<file path="src/rtl/fp_mult_pkg.sv">
// Shared types and constants for the FP32 multiplier cluster: status flag
// layout, rounding modes and the response word stored by the scheduler FIFOs.
package fp_mult_pkg;

    // Status vector is {zero, inf, nan, tiny, huge, inexact}, MSB first.
    localparam int STATUS_W   = 6;
    localparam int ST_ZERO    = 5;
    localparam int ST_INF     = 4;
    localparam int ST_NAN     = 3;
    localparam int ST_TINY    = 2;
    localparam int ST_HUGE    = 1;
    localparam int ST_INEXACT = 0;

    // Rounding modes understood by the exception stage.
    typedef enum logic [2:0] {
        RND_NE = 3'd0,   // round to nearest, ties to even
        RND_TZ = 3'd1,   // toward zero
        RND_DN = 3'd2,   // toward -inf
        RND_UP = 3'd3,   // toward +inf
        RND_MM = 3'd4    // nearest, ties away from zero
    } rnd_mode_e;

    // One multiplier response: result word plus its flags.
    typedef struct packed {
        logic [31:0]         z;
        logic [STATUS_W-1:0] status;
    } fp_rsp_t;

    localparam int RSP_W = $bits(fp_rsp_t);

    // Pointer width for a DEPTH-entry ring; at least one bit so DEPTH=1 works.
    function automatic int ptr_width(input int depth);
        return (depth > 1) ? $clog2(depth) : 1;
    endfunction

endpackage

</file>
<file path="src/rtl/fp_rsp_fifo.sv">
// First-word-fall-through response FIFO holding fp_rsp_t entries.
// The producer guarantees it never pushes while full, so there is no
// overflow protection here; pop is only issued while non-empty.
module fp_rsp_fifo
    import fp_mult_pkg::*;
#(
    parameter  int DEPTH = 4,
    localparam int CNT_W = $clog2(DEPTH + 1)
) (
    input  logic             clk,
    input  logic             rst,
    input  logic             push_i,
    input  logic [RSP_W-1:0] push_data_i,
    input  logic             pop_i,
    output logic [RSP_W-1:0] pop_data_o,
    output logic             empty_o,
    output logic [CNT_W-1:0] count_o
);

    localparam int               PTR_W    = ptr_width(DEPTH);
    localparam logic [PTR_W-1:0] LAST_PTR = PTR_W'(DEPTH - 1);

    fp_rsp_t          mem_q [DEPTH];
    logic [PTR_W-1:0] wr_ptr_q;
    logic [PTR_W-1:0] rd_ptr_q;
    logic [CNT_W-1:0] count_q;

    // Pointers wrap at DEPTH-1; count tracks push/pop, both may happen together.
    always_ff @(posedge clk) begin
        if (rst) begin
            wr_ptr_q <= '0;
            rd_ptr_q <= '0;
            count_q  <= '0;
        end else begin
            if (push_i) begin
                wr_ptr_q <= (wr_ptr_q == LAST_PTR) ? '0 : wr_ptr_q + 1'b1;
            end
            if (pop_i) begin
                rd_ptr_q <= (rd_ptr_q == LAST_PTR) ? '0 : rd_ptr_q + 1'b1;
            end
            if (push_i && !pop_i) begin
                count_q <= count_q + 1'b1;
            end else if (!push_i && pop_i) begin
                count_q <= count_q - 1'b1;
            end
        end
    end

    // Storage has no reset; validity is carried entirely by the count.
    always_ff @(posedge clk) begin
        if (push_i && !rst) begin
            mem_q[wr_ptr_q] <= push_data_i;
        end
    end

    assign pop_data_o = mem_q[rd_ptr_q];
    assign empty_o    = (count_q == '0);
    assign count_o    = count_q;

endmodule

</file>
<file path="src/rtl/fp_mult_sched.sv">
// Two-requester scheduler in front of a fixed-latency FP32 multiplier.
// Round-robin grant, credit-gated issue, a tag pipeline that follows each
// operation through the multiplier, and one response FIFO per requester.
// A requester's credit counts its free FIFO slots minus its results in
// flight, so a returning result always has a slot waiting for it.
module fp_mult_sched
    import fp_mult_pkg::*;
#(
    parameter int LATENCY = 3,
    parameter int DEPTH   = 4
) (
    input  logic                clk,
    input  logic                rst,
    input  logic                req0_valid,
    input  logic [31:0]         req0_a,
    input  logic [31:0]         req0_b,
    output logic                req0_ready,
    input  logic                req1_valid,
    input  logic [31:0]         req1_a,
    input  logic [31:0]         req1_b,
    output logic                req1_ready,
    output logic                mult_valid,
    output logic [31:0]         mult_a,
    output logic [31:0]         mult_b,
    input  logic [31:0]         mult_z,
    input  logic [STATUS_W-1:0] mult_status,
    output logic                rsp0_valid,
    output logic [31:0]         rsp0_z,
    output logic [STATUS_W-1:0] rsp0_status,
    input  logic                rsp0_ready,
    output logic                rsp1_valid,
    output logic [31:0]         rsp1_z,
    output logic [STATUS_W-1:0] rsp1_status,
    input  logic                rsp1_ready
);

    // Handshake: an operation transfers on a cycle where reqN_valid and
    // reqN_ready are both high; a response transfers where rspN_valid and
    // rspN_ready are both high. Valid never depends on ready.

    localparam int                CRED_W   = $clog2(DEPTH + 1);
    localparam logic [CRED_W-1:0] CRED_MAX = CRED_W'(DEPTH);

    logic [CRED_W-1:0]  credit0_q, credit0_d;
    logic [CRED_W-1:0]  credit1_q, credit1_d;
    logic               last_grant_q, last_grant_d;
    logic [LATENCY-1:0] tag_vld_q;
    logic [LATENCY-1:0] tag_id_q;

    logic               elig0, elig1;
    logic               grant0, grant1;
    logic               issue;
    logic               push0, push1;
    logic               pop0, pop1;
    logic               empty0, empty1;
    logic [CRED_W-1:0]  count0, count1;
    logic [RSP_W-1:0]   rsp_in;
    logic [RSP_W-1:0]   rsp0_data, rsp1_data;
    fp_rsp_t            rsp0_word, rsp1_word;

    // Round-robin arbitration among requesters that are valid and hold credit.
    always_comb begin
        elig0  = !rst && req0_valid && (credit0_q != '0);
        elig1  = !rst && req1_valid && (credit1_q != '0);
        grant0 = elig0 && (!elig1 || last_grant_q);
        grant1 = elig1 && (!elig0 || !last_grant_q);
        issue  = grant0 || grant1;
        last_grant_d = last_grant_q;
        if (issue) begin
            last_grant_d = grant1;
        end
    end

    assign req0_ready = grant0;
    assign req1_ready = grant1;
    assign mult_valid = issue;

    // Operand mux toward the multiplier; zero when nothing is granted.
    always_comb begin
        mult_a = '0;
        mult_b = '0;
        if (grant0) begin
            mult_a = req0_a;
            mult_b = req0_b;
        end else if (grant1) begin
            mult_a = req1_a;
            mult_b = req1_b;
        end
    end

    // The tag leaving the last stage marks mult_z/mult_status as valid now.
    assign push0 = tag_vld_q[LATENCY-1] && !tag_id_q[LATENCY-1];
    assign push1 = tag_vld_q[LATENCY-1] &&  tag_id_q[LATENCY-1];
    assign pop0  = rsp0_ready && (count0 != '0);
    assign pop1  = rsp1_ready && (count1 != '0);

    // Credit bookkeeping: issue consumes a slot, pop returns one.
    always_comb begin
        credit0_d = credit0_q;
        credit1_d = credit1_q;
        if (grant0 && !pop0) begin
            credit0_d = credit0_q - 1'b1;
        end else if (pop0 && !grant0) begin
            credit0_d = credit0_q + 1'b1;
        end
        if (grant1 && !pop1) begin
            credit1_d = credit1_q - 1'b1;
        end else if (pop1 && !grant1) begin
            credit1_d = credit1_q + 1'b1;
        end
    end

    // Credits, grant history and the tag shift register.
    always_ff @(posedge clk) begin
        if (rst) begin
            credit0_q    <= CRED_MAX;
            credit1_q    <= CRED_MAX;
            last_grant_q <= 1'b1;
            tag_vld_q    <= '0;
            tag_id_q     <= '0;
        end else begin
            credit0_q    <= credit0_d;
            credit1_q    <= credit1_d;
            last_grant_q <= last_grant_d;
            tag_vld_q[0] <= issue;
            tag_id_q[0]  <= grant1;
            for (int k = 1; k < LATENCY; k++) begin
                tag_vld_q[k] <= tag_vld_q[k-1];
                tag_id_q[k]  <= tag_id_q[k-1];
            end
        end
    end

    assign rsp_in = {mult_z, mult_status};

    fp_rsp_fifo #(.DEPTH(DEPTH)) u_fifo0 (
        .clk         (clk),
        .rst         (rst),
        .push_i      (push0),
        .push_data_i (rsp_in),
        .pop_i       (pop0),
        .pop_data_o  (rsp0_data),
        .empty_o     (empty0),
        .count_o     (count0)
    );

    fp_rsp_fifo #(.DEPTH(DEPTH)) u_fifo1 (
        .clk         (clk),
        .rst         (rst),
        .push_i      (push1),
        .push_data_i (rsp_in),
        .pop_i       (pop1),
        .pop_data_o  (rsp1_data),
        .empty_o     (empty1),
        .count_o     (count1)
    );

    assign rsp0_word   = rsp0_data;
    assign rsp1_word   = rsp1_data;
    assign rsp0_valid  = !empty0;
    assign rsp1_valid  = !empty1;
    assign rsp0_z      = rsp0_word.z;
    assign rsp0_status = rsp0_word.status;
    assign rsp1_z      = rsp1_word.z;
    assign rsp1_status = rsp1_word.status;

endmodule
</file>
<file path="config.mk">
export PLATFORM = ihp-sg13g2
export DESIGN_NAME = fp_mult_sched
export DESIGN_NICKNAME = d
export VERILOG_FILES = /design/src/rtl/fp_mult_pkg.sv /design/src/rtl/fp_rsp_fifo.sv /design/src/rtl/fp_mult_sched.sv
export SDC_FILE = /design/constraint.sdc
export NUM_CORES = 1
export LEC_CHECK = 0
export ABC_AREA = 1
export BUFFER_PORTS_ARGS = -buffer_cell sg13g2_buf_2
export CAP_MARGIN = 5
export CORE_UTILIZATION = 50
export DETAILED_ROUTE_END_ITERATION = 16
export PLACE_DENSITY = 0.82
export SLEW_MARGIN = 15
export SYNTH_ARGS = -nofsm -noshare
export SYNTH_HDL_FRONTEND = slang
export SYNTH_SLANG_ARGS = --single-unit
</file>
<file path="constraint.sdc">
create_clock -name clk -period 1.6 [get_ports clk]
set_input_delay 0.08 -clock clk [delete_from_list [all_inputs] [get_ports clk]]
set_output_delay 0.08 -clock clk [all_outputs]
set_load 0.02 [all_outputs]
</file>
# [Word-level counts from Yosys, hierarchy flattened]
# Memory sizes are Yosys's and may differ from the RTL's. A register that Yosys moved wholly into a read port is not among the register bits.
# Index checks and enable logic that the tools add are counted.
[op_classes] n_mux=24 add_sub_neg=12 reduce_logical=46 n_eq_ne=4
[op_table] op="two-way mux 32 bit" count=4
[op_table] op="two-way mux 3 bit" count=8
[op_table] op="logical AND 1 bit" count=20
[op_table] op="two-way mux 2 bit" count=8
[op_table] op="zero test 1 bit" count=13
[op_table] op="adder 3 x 1 -> 3 bit, second input constant" count=4
[op_table] op="nonzero test 3 bit" count=4
[op_table] op="subtractor 3 x 1 -> 3 bit, second input constant" count=4
[op_table] op="adder 2 x 1 -> 2 bit, second input constant" count=4
[op_table] op="equality test 2 bit, second input constant" count=4
[op_table] op="nonzero test 2 bit" count=4
[op_table] op="zero test 3 bit" count=2
[op_table] op="two-way mux 1 bit" count=4
[op_table] op="logical OR 1 bit" count=3
[word_totals] inputBits=172 regBits=27 output_inout_bits=145 mem_bits_rw=304 mem_count=2
[mem_list] name="u_fifo0.mem_q" depth=4 word_bits=38 rd=1 rd_ports_with_merged_regs=1 wr=1 line="fp_rsp_fifo.sv:23" rtl="fp_rsp_t mem_q [DEPTH];"
[mem_list] name="u_fifo1.mem_q" depth=4 word_bits=38 rd=1 rd_ports_with_merged_regs=1 wr=1 line="fp_rsp_fifo.sv:23"

# [Logic depth before layout (Yosys ltp)]
# Gate-level depths: netlist of the first run.
[logic_depth] ltp_word=10 depth_mapped=10 mapped_depth_nobuf=9

# [Cells and area by module]
# Synthesis of the first run repeated with hierarchy kept, for this count alone.
[unflattened] cells_unflattened=1911 hier_area_um2=30016.4
[by_module_without_submodules] module="fp_rsp_fifo (u_fifo1)" cells_per_inst=806 seq_area_each_um2=7887.2 area_per_inst_um2=13456.0 instances=1
[by_module_without_submodules] module="fp_rsp_fifo (u_fifo0)" cells_per_inst=806 seq_area_each_um2=7887.2 area_per_inst_um2=13454.2 instances=1
[by_module_without_submodules] module="fp_mult_sched" cells_per_inst=299 seq_area_each_um2=636.9 area_per_inst_um2=3106.3 instances=1

# [Worst setup path after synthesis of the first run]
# Ideal clock, no wire load.
[synth_timing] kind="register -> output" from="register credit0_q[0]" to="output mult_a[0]" path_slack_ns=0.623 t_required_ns=1.520 arrival_ns=0.897 stages_incl_launch_ff=9 path_cell_list="dfrbpq_1 nor2_2 nand2_2 nand2_2 nor2_2 nand2_2 buf_8 buf_8 o21ai_1"
[synth_via] elab_chain_cells=7
[synth_lines] element="start: declaration" line="fp_mult_sched.sv:44" rtl="logic [CRED_W-1:0] credit0_q, credit0_d;"
[synth_lines] element="start signal: assignment" line="fp_mult_sched.sv:122" rtl="credit0_q <= credit0_d;"
[synth_lines] element="nonzero test 3 bit *" line="fp_mult_sched.sv:63" rtl="elig0 = !rst && req0_valid && (credit0_q != '0);"
[synth_lines] element="logical AND 1 bit *" line="fp_mult_sched.sv:63"
[synth_lines] element="zero test 1 bit" line="fp_mult_sched.sv:66" rtl="grant1 = elig1 && (!elig0 || !last_grant_q);"
[synth_lines] element="logical OR 1 bit" line="fp_mult_sched.sv:66"
[synth_lines] element="logical AND 1 bit" line="fp_mult_sched.sv:66"
[synth_lines] element="two-way mux 32 bit" line="fp_mult_sched.sv:85" rtl="end else if (grant1) begin"
[synth_lines] element="two-way mux 32 bit *" line="fp_mult_sched.sv:82" rtl="if (grant0) begin"
[synth_lines] element="end: declaration" line="fp_mult_sched.sv:23" rtl="output logic [31:0] mult_a,"
# Mark *: on every way between the ends. The rest lies on a longest branch, timed or not.

# [Worst setup path after layout of the first run]
[layout_timing] from="register credit1_q[1]" to="output mult_a[26]"
[layout_via] elab_chain_cells=6
[layout_lines] element="start: declaration" line="fp_mult_sched.sv:45" rtl="logic [CRED_W-1:0] credit1_q, credit1_d;"
[layout_lines] element="start signal: assignment" line="fp_mult_sched.sv:123" rtl="credit1_q <= credit1_d;"
[layout_lines] element="nonzero test 3 bit *" line="fp_mult_sched.sv:64" rtl="elig1 = !rst && req1_valid && (credit1_q != '0);"
[layout_lines] element="logical AND 1 bit *" line="fp_mult_sched.sv:64"
[layout_lines] element="zero test 1 bit" line="fp_mult_sched.sv:65" rtl="grant0 = elig0 && (!elig1 || last_grant_q);"
[layout_lines] element="logical OR 1 bit" line="fp_mult_sched.sv:65"
[layout_lines] element="logical AND 1 bit" line="fp_mult_sched.sv:65"
[layout_lines] element="two-way mux 32 bit *" line="fp_mult_sched.sv:82"
# Marked as above.

==> results_dict.tcl, run 1 <==
set metrics [dict create \
    status "completed" \
    cts_tree "done" \
    rows 63 \
    drt-metal2-wl_mm 37.60 \
    power.density_nw_per_um2 641.5 \
    use_metal4 0.003583 \
    fp.dieH_um 277.3 \
    slew_violations 0 \
    clk_latency_ns 0.32 \
    setup_tns_ns 0 \
    vdd_drop_max_v 0.01056 \
    synth_comb_area_leader "compound AO/OA/AOI/OAI gates" \
    ctsLongestPathBuffers 3 \
    root_buffer "buf_8" \
    grt-busiest-layer "Metal2" \
    start_kind "register" \
    dp_hpwl_mm 51.74 \
    ys_seq_area_frac 0.5589 \
    p_seq_frac 0.523 \
    tightest_slew_ns 0.2649 \
    power_leakage_nw 1501 \
    antenna_found_initial 0 \
    cp_cell_sequence "nor2_2 > nand2_2 > nand3_1 > nand2_2 > buf_8 > buf_2 > o21ai_1 > buf_2" \
    grtUsageTotal 0.1105 \
    clock_sinks 335 \
    routed-wl-metal4_mm 2.924 \
    timing.final.crit_share 0.9511 \
    drive_gt1_frac 0.1719 \
    cp-end-kind "output port" \
    first_global_vias 14680 \
    drt-total-wl_mm 66.74 \
    fmax_mhz 657.1 \
    drc 0 \
    crit_required_ns 1.52 \
    drv_fanout 0 \
    drt_iter0_drc 870 \
    ios 317 \
    grt_max_degree 9 \
    switching_power_mw 5.473 \
    placement.cell_area_sq_um 34540 \
    switching_share 0.2295 \
    critical_path_class "reg2out" \
    fin_skew_ns 0.01089 \
    vias 14890 \
    n_antenna_cell 0 \
    drv_cap 0 \
    combPwrFrac 0.175 \
    fp.dieArea_sq_um 76920 \
    fin_crit_ns 1.522 \
    clkPwrFrac 0.302 \
    gp_congestion 0.5408 \
    dr.pass1.iters 4 \
    die_w_um 277.3 \
    final_common_cell "nand2_1" \
    synth_xor_area_frac 0.001977 \
    synthesis.instances 1846 \
    drtAntennaViolNets 0 \
    synth_compound_area_frac 0.1931 \
    overflow 0 \
    yosys_register_bits 335 \
    avgSynthCellArea_sq_um 15.91 \
    taps 0 \
    relSlewSlack 0.8944 \
    synthMuxAreaShare 0 \
    grt_first_pass_wirelength_mm 101.5 \
    syn_area_sq_um 29360 \
    routedWlPerCell_um 25.27 \
    core_area_sq_um 57610 \
    final_cell_mix "547 x nand2_1, 370 x o21ai_1, 353 x buf_2" \
    arrival_ns 1.44 \
    use_metal2 0.2927 \
    clk_pin_slew_ns 0.03 \
    io_buffers 316 \
    area_growth_pct 26.58 \
    synthSimpleGateAreaFrac 0.1617 \
    wl_metal3_mm 26.21 \
    ff2ff_setup_slack_ns 0.22 \
    htreeDepth 3 \
    slowest_stage "dfrbpq_2" \
    numCtsBuffers 51 \
    stdcell_area_sq_um 37170 \
    report.final.setup_viol 0 \
    crit_fanout 7 \
    initial_utilization 0.5097 \
    via_per_inst 5.638 \
    finalNetCount 2808 \
    yosysUniqueCellTypes 26 \
    max_stage_delay_ns 0.19 \
    hold_path.class "in2reg" \
    p_total_mw 23.85 \
    power.internal_mw 18.37 \
    synth_warnings 1 \
    grtUsagemetal3 0.1598 \
    hold_viol_final 0 \
]
## cells in the mapped netlist
library cell	n	share of area
a21oi_1	164	0.051
a22oi_1	76	0.028
and3_1	2	0.00087
buf_1	46	0.011
buf_2	37	0.011
buf_4	25	0.012
buf_8	31	0.025
dfrbpq_1	335	0.56
inv_1	123	0.023
inv_2	2	0.00049
inv_4	2	0.00074
nand2_1	547	0.14
nand2_2	10	0.0037
nand2b_1	5	0.0015
nand2b_2	1	0.00049
nand3_1	22	0.0068
nand4_1	2	0.00074
nor2_1	16	0.0040
nor2_2	8	0.0030
nor2b_1	6	0.0019
nor2b_2	1	0.00043
nor3_1	10	0.0031
o21ai_1	370	0.11
tiehi	1	0.00025
xnor2_1	2	0.00099
xor2_1	2	0.00099
## cell type report
type / instances / area [sq um]
clock buffer: 57 / 2390
inverter: 127 / 720.3
sequential: 335 / 16420
tie: 335 / 2431
fill: 2900 / 20440
multi-input combinational: 1244 / 10480
timing repair buffer: 542 / 4727
clock inverter: 1 / 5.443
## power by group through the flow
stage               Clock, mW  Sequential, mW  Combinational (mW)
floorplan                   0            12.4                2.48
global placement            0            12.5                3.96
detailed placement          0            12.5                4.07
CTS                      7.24            12.5                4.13
global route             7.55            12.5                4.57
finish                   7.21            12.5                4.17
## flip-flops by register name (all words and copies together) (netlist names), 2 cells and up, named ones only
register and cells:
u_fifo1.mem_q 152, tag_vld_q 3, u_fifo1.count_o 3, u_fifo1.rd_ptr_q 2, u_fifo0.mem_q 152, credit0_q 3
u_fifo0.count_o 3, u_fifo1.wr_ptr_q 2, credit1_q 3, tag_id_q 3, u_fifo0.rd_ptr_q 2, u_fifo0.wr_ptr_q 2
## worst max-delay path: cells and delay by family (launching register included)
family                 cells  cell delay [ns]
and+or+nand+nor            4             0.39
buffers and inverters      3             0.38
DFF                        1             0.19
AOI/OAI and AO/OA          1             0.18
## worst paths after layout
| check | to | depth (start not counted) | start |
|---|---|---|---|
| max | mult_a[26] | 8 | credit1_q[1]$_SDFFE_PP0P_ |
| max reg2reg | u_fifo0.mem_q[3][28]$_DFFE_PP_ | 7 | tag_vld_q[2]$_SDFF_PP0_ |
| min | u_fifo1.mem_q[3][24]$_DFFE_PP_ | 3 | mult_z[18] |
| min reg2reg | tag_vld_q[2]$_SDFF_PP0_ | 1 | tag_vld_q[1]$_SDFF_PP0_ |
## cells by family after synthesis
kind of cell    after synthesis
flops                       335
other cells                   1
xor+xnor                      4
compound gates              610
simple gates                630
buf+inv                     266
## timing repair
action	CTS	global route
setup buffers	1	6
endpoints found under the hold margin	5	0
pin swaps	2	5
resized for setup	15	30
setup endpoints to repair	66	105
hold buffers	3	0
cloned	0	0
## stage by stage
step | hold slack [ns] | cells | utilization | setup slack, ns
2_1_floorplan | 0.2024 | 2180 | - | 0.6233
3_3_place_gp | 0.2505 | 2573 | 0.5996 | 0.2723
3_5_place_dp | 0.2517 | 2573 | 0.5996 | 0.2082
4_1_cts | 0.01855 | 2635 | 0.6428 | 0.001455
5_1_grt | 0.06434 | 2641 | 0.6452 | -0.01312
6_report | 0.08000 | 2641 | 0.6452 | 0.07826
## layer usage
metal / vias up / part of all wire
Metal5: - / 0.00010
Metal4: 2 / 0.044
Metal3: 462 / 0.39
Metal2: 6781 / 0.56
Metal1: 7645 / -
Power figures use the tool's default switching activity.
==> run 2: changes to the inputs <==
--- a/config.mk
+++ b/config.mk
@@ -8,9 +8,9 @@
 export ABC_AREA = 1
 export BUFFER_PORTS_ARGS = -buffer_cell sg13g2_buf_2
 export CAP_MARGIN = 5
-export CORE_UTILIZATION = 50
+export CORE_UTILIZATION = 45
 export DETAILED_ROUTE_END_ITERATION = 16
-export PLACE_DENSITY = 0.82
+export PLACE_DENSITY = 0.76
 export SLEW_MARGIN = 15
 export SYNTH_ARGS = -nofsm -noshare
 export SYNTH_HDL_FRONTEND = slang
==> results_dict.tcl, run 2 (same netlist as run 1, synthesis figures left out) <==
set metrics [dict create \
    power.density_nw_per_um2 640.0 \
    clock_sinks 335 \
    drtAntennaViolNets 0 \
    timing.final.crit_share 0.9363 \
    dr.pass1.iters 4 \
    dp_hpwl_mm 51.56 \
    drv_fanout 0 \
    relSlewSlack 0.8865 \
    via_per_inst 5.609 \
    hold_path.class "in2reg" \
    cts_tree "done" \
    finalNetCount 2813 \
    start_kind "register" \
    die_w_um 290.5 \
    io_buffers 316 \
    htreeDepth 3 \
    placement.cell_area_sq_um 34680 \
    fin_skew_ns 0.01096 \
    drt-total-wl_mm 65.46 \
    vias 14840 \
    critPathBufInv 3 \
    initial_utilization 0.4549 \
    gp_congestion 0.6386 \
    arrival_ns 1.42 \
    wl_metal3_mm 26.35 \
    first_global_vias 14630 \
    routed-wl-metal4_mm 2.500 \
    status "completed" \
    ctsLongestPathBuffers 3 \
    drt_iter0_drc 967 \
    antenna_found_initial 0 \
    vdd_drop_max_v 0.01239 \
    ios 317 \
    grt_max_degree 9 \
    clk_pin_slew_ns 0.03 \
    tightest_slew_ns 0.2847 \
    slowest_stage "dfrbpq_2" \
    n_antenna_cell 0 \
    rows 67 \
    clk_latency_ns 0.32 \
    slew_violations 0 \
    fp.dieArea_sq_um 84360 \
    fin_crit_ns 1.498 \
    final_cell_mix "547 x nand2_1, 370 x o21ai_1, 349 x buf_2" \
    finalHoldWorstSlack_ns 0.07688 \
    cp_cell_sequence "nor2_2 > nand2_2 > nand2_2 > nor2_2 > nand2_2 > buf_2 > buf_2 > o21ai_1 > buf_2" \
    fmax_mhz 667.5 \
    core_area_sq_um 64550 \
    grtUsageTotal 0.09826 \
    final_common_cell "nand2_1" \
    root_buffer "buf_8" \
    stdcell_area_sq_um 37280 \
    hold_viol_final 0 \
    drive_gt1_frac 0.1727 \
    area_growth_pct 26.96 \
    max_stage_delay_ns 0.20 \
    crit_fanout 8 \
    report.final.setup_viol 0 \
    taps 0 \
    drc 0 \
    overflow 0 \
    power_leakage_nw 1916 \
    reg_top3 "u_fifo0.mem_q x152, u_fifo1.mem_q x152" \
    routedWlPerCell_um 24.74 \
    cp-end-kind "output port" \
    grt_first_pass_wirelength_mm 99.76 \
    numCtsBuffers 51 \
    fp.dieH_um 290.5 \
    drt-metal2-wl_mm 36.38 \
    critical_path_class "reg2out" \
    crit_required_ns 1.52 \
    path_delay_family "buffers and inverters" \
    drv_cap 0 \
]
==> run 2: repair_timing <==
action                                 CTS  global route
pin swaps                                2             6
resized for setup                        6            29
hold buffers                             2             1
endpoints found under the hold margin    1             1
setup endpoints to repair               28           117
setup buffers                            2             6
==> run 2: power by group <==
group	internal, mW	switching, mW	total, mW
Sequential	12.2	0.250	12.5
Combinational	1.49	2.72	4.21
Clock	4.75	2.45	7.20
Total	18.4	5.42	23.9
==> run 2: metal layers <==
| metal | track usage | part of all wire | vias up |
|---|---|---|---|
| Metal1 | - | - | 7651 |
| Metal2 | 0.2545 | 0.56 | 6785 |
| Metal3 | 0.1455 | 0.40 | 400 |
| Metal4 | 0.003404 | 0.038 | 6 |
| Metal5 | 0.001098 | 0.0035 | - |
==> run 2: path summary, 6_finish.rpt <==
kind | from | to | slack [ns] | cells after the start
min reg2reg | tag_id_q[0]$_SDFF_PP0_ | tag_id_q[1]$_SDFF_PP0_ | 0.27 | 1
max reg2reg | tag_vld_q[2]$_SDFF_PP0_ | u_fifo0.mem_q[3][10]$_DFFE_PP_ | 0.23 | 8
max | credit0_q[0]$_SDFFE_PP0P_ | mult_a[29] | 0.10 | 9
min | mult_z[17] | u_fifo0.mem_q[3][23]$_DFFE_PP_ | 0.08 | 3
==> run 2: cell type report <==
class                           count  area, sq um
Clock inverter                      1        5.443
Tie cell                          335         2431
Inverter                          127        716.7
Fill cell                        3486        27270
Timing Repair Buffer              547         4843
Sequential cell                   335        16420
Clock buffer                       57         2390
Multi-Input combinational cell   1244        10480
==> run 2: through the flow <==
step                setup TNS, ns  std cells  total power [mW]  setup slack (ns)    util
CTS                      -0.03946       2639             23.85          -0.01120  0.5753
detailed placement              0       2577             16.65            0.2509  0.5372
floorplan                       0       2180             14.92            0.6233       -
global route             -0.02682       2646             24.68          -0.01212  0.5776
global placement                0       2576             16.55            0.3282  0.5371
finish                          0       2646             23.86            0.1019  0.5776
==> run 2: worst register-to-register path, stage delays in order (launching register included) <==
cell      delay [ns]
dfrbpq_1        0.19
nor2b_2         0.14
inv_4           0.05
nor2_2          0.09
nand3_1         0.27
buf_2           0.21
buf_1           0.16
nand2_1         0.07
o21ai_1         0.05
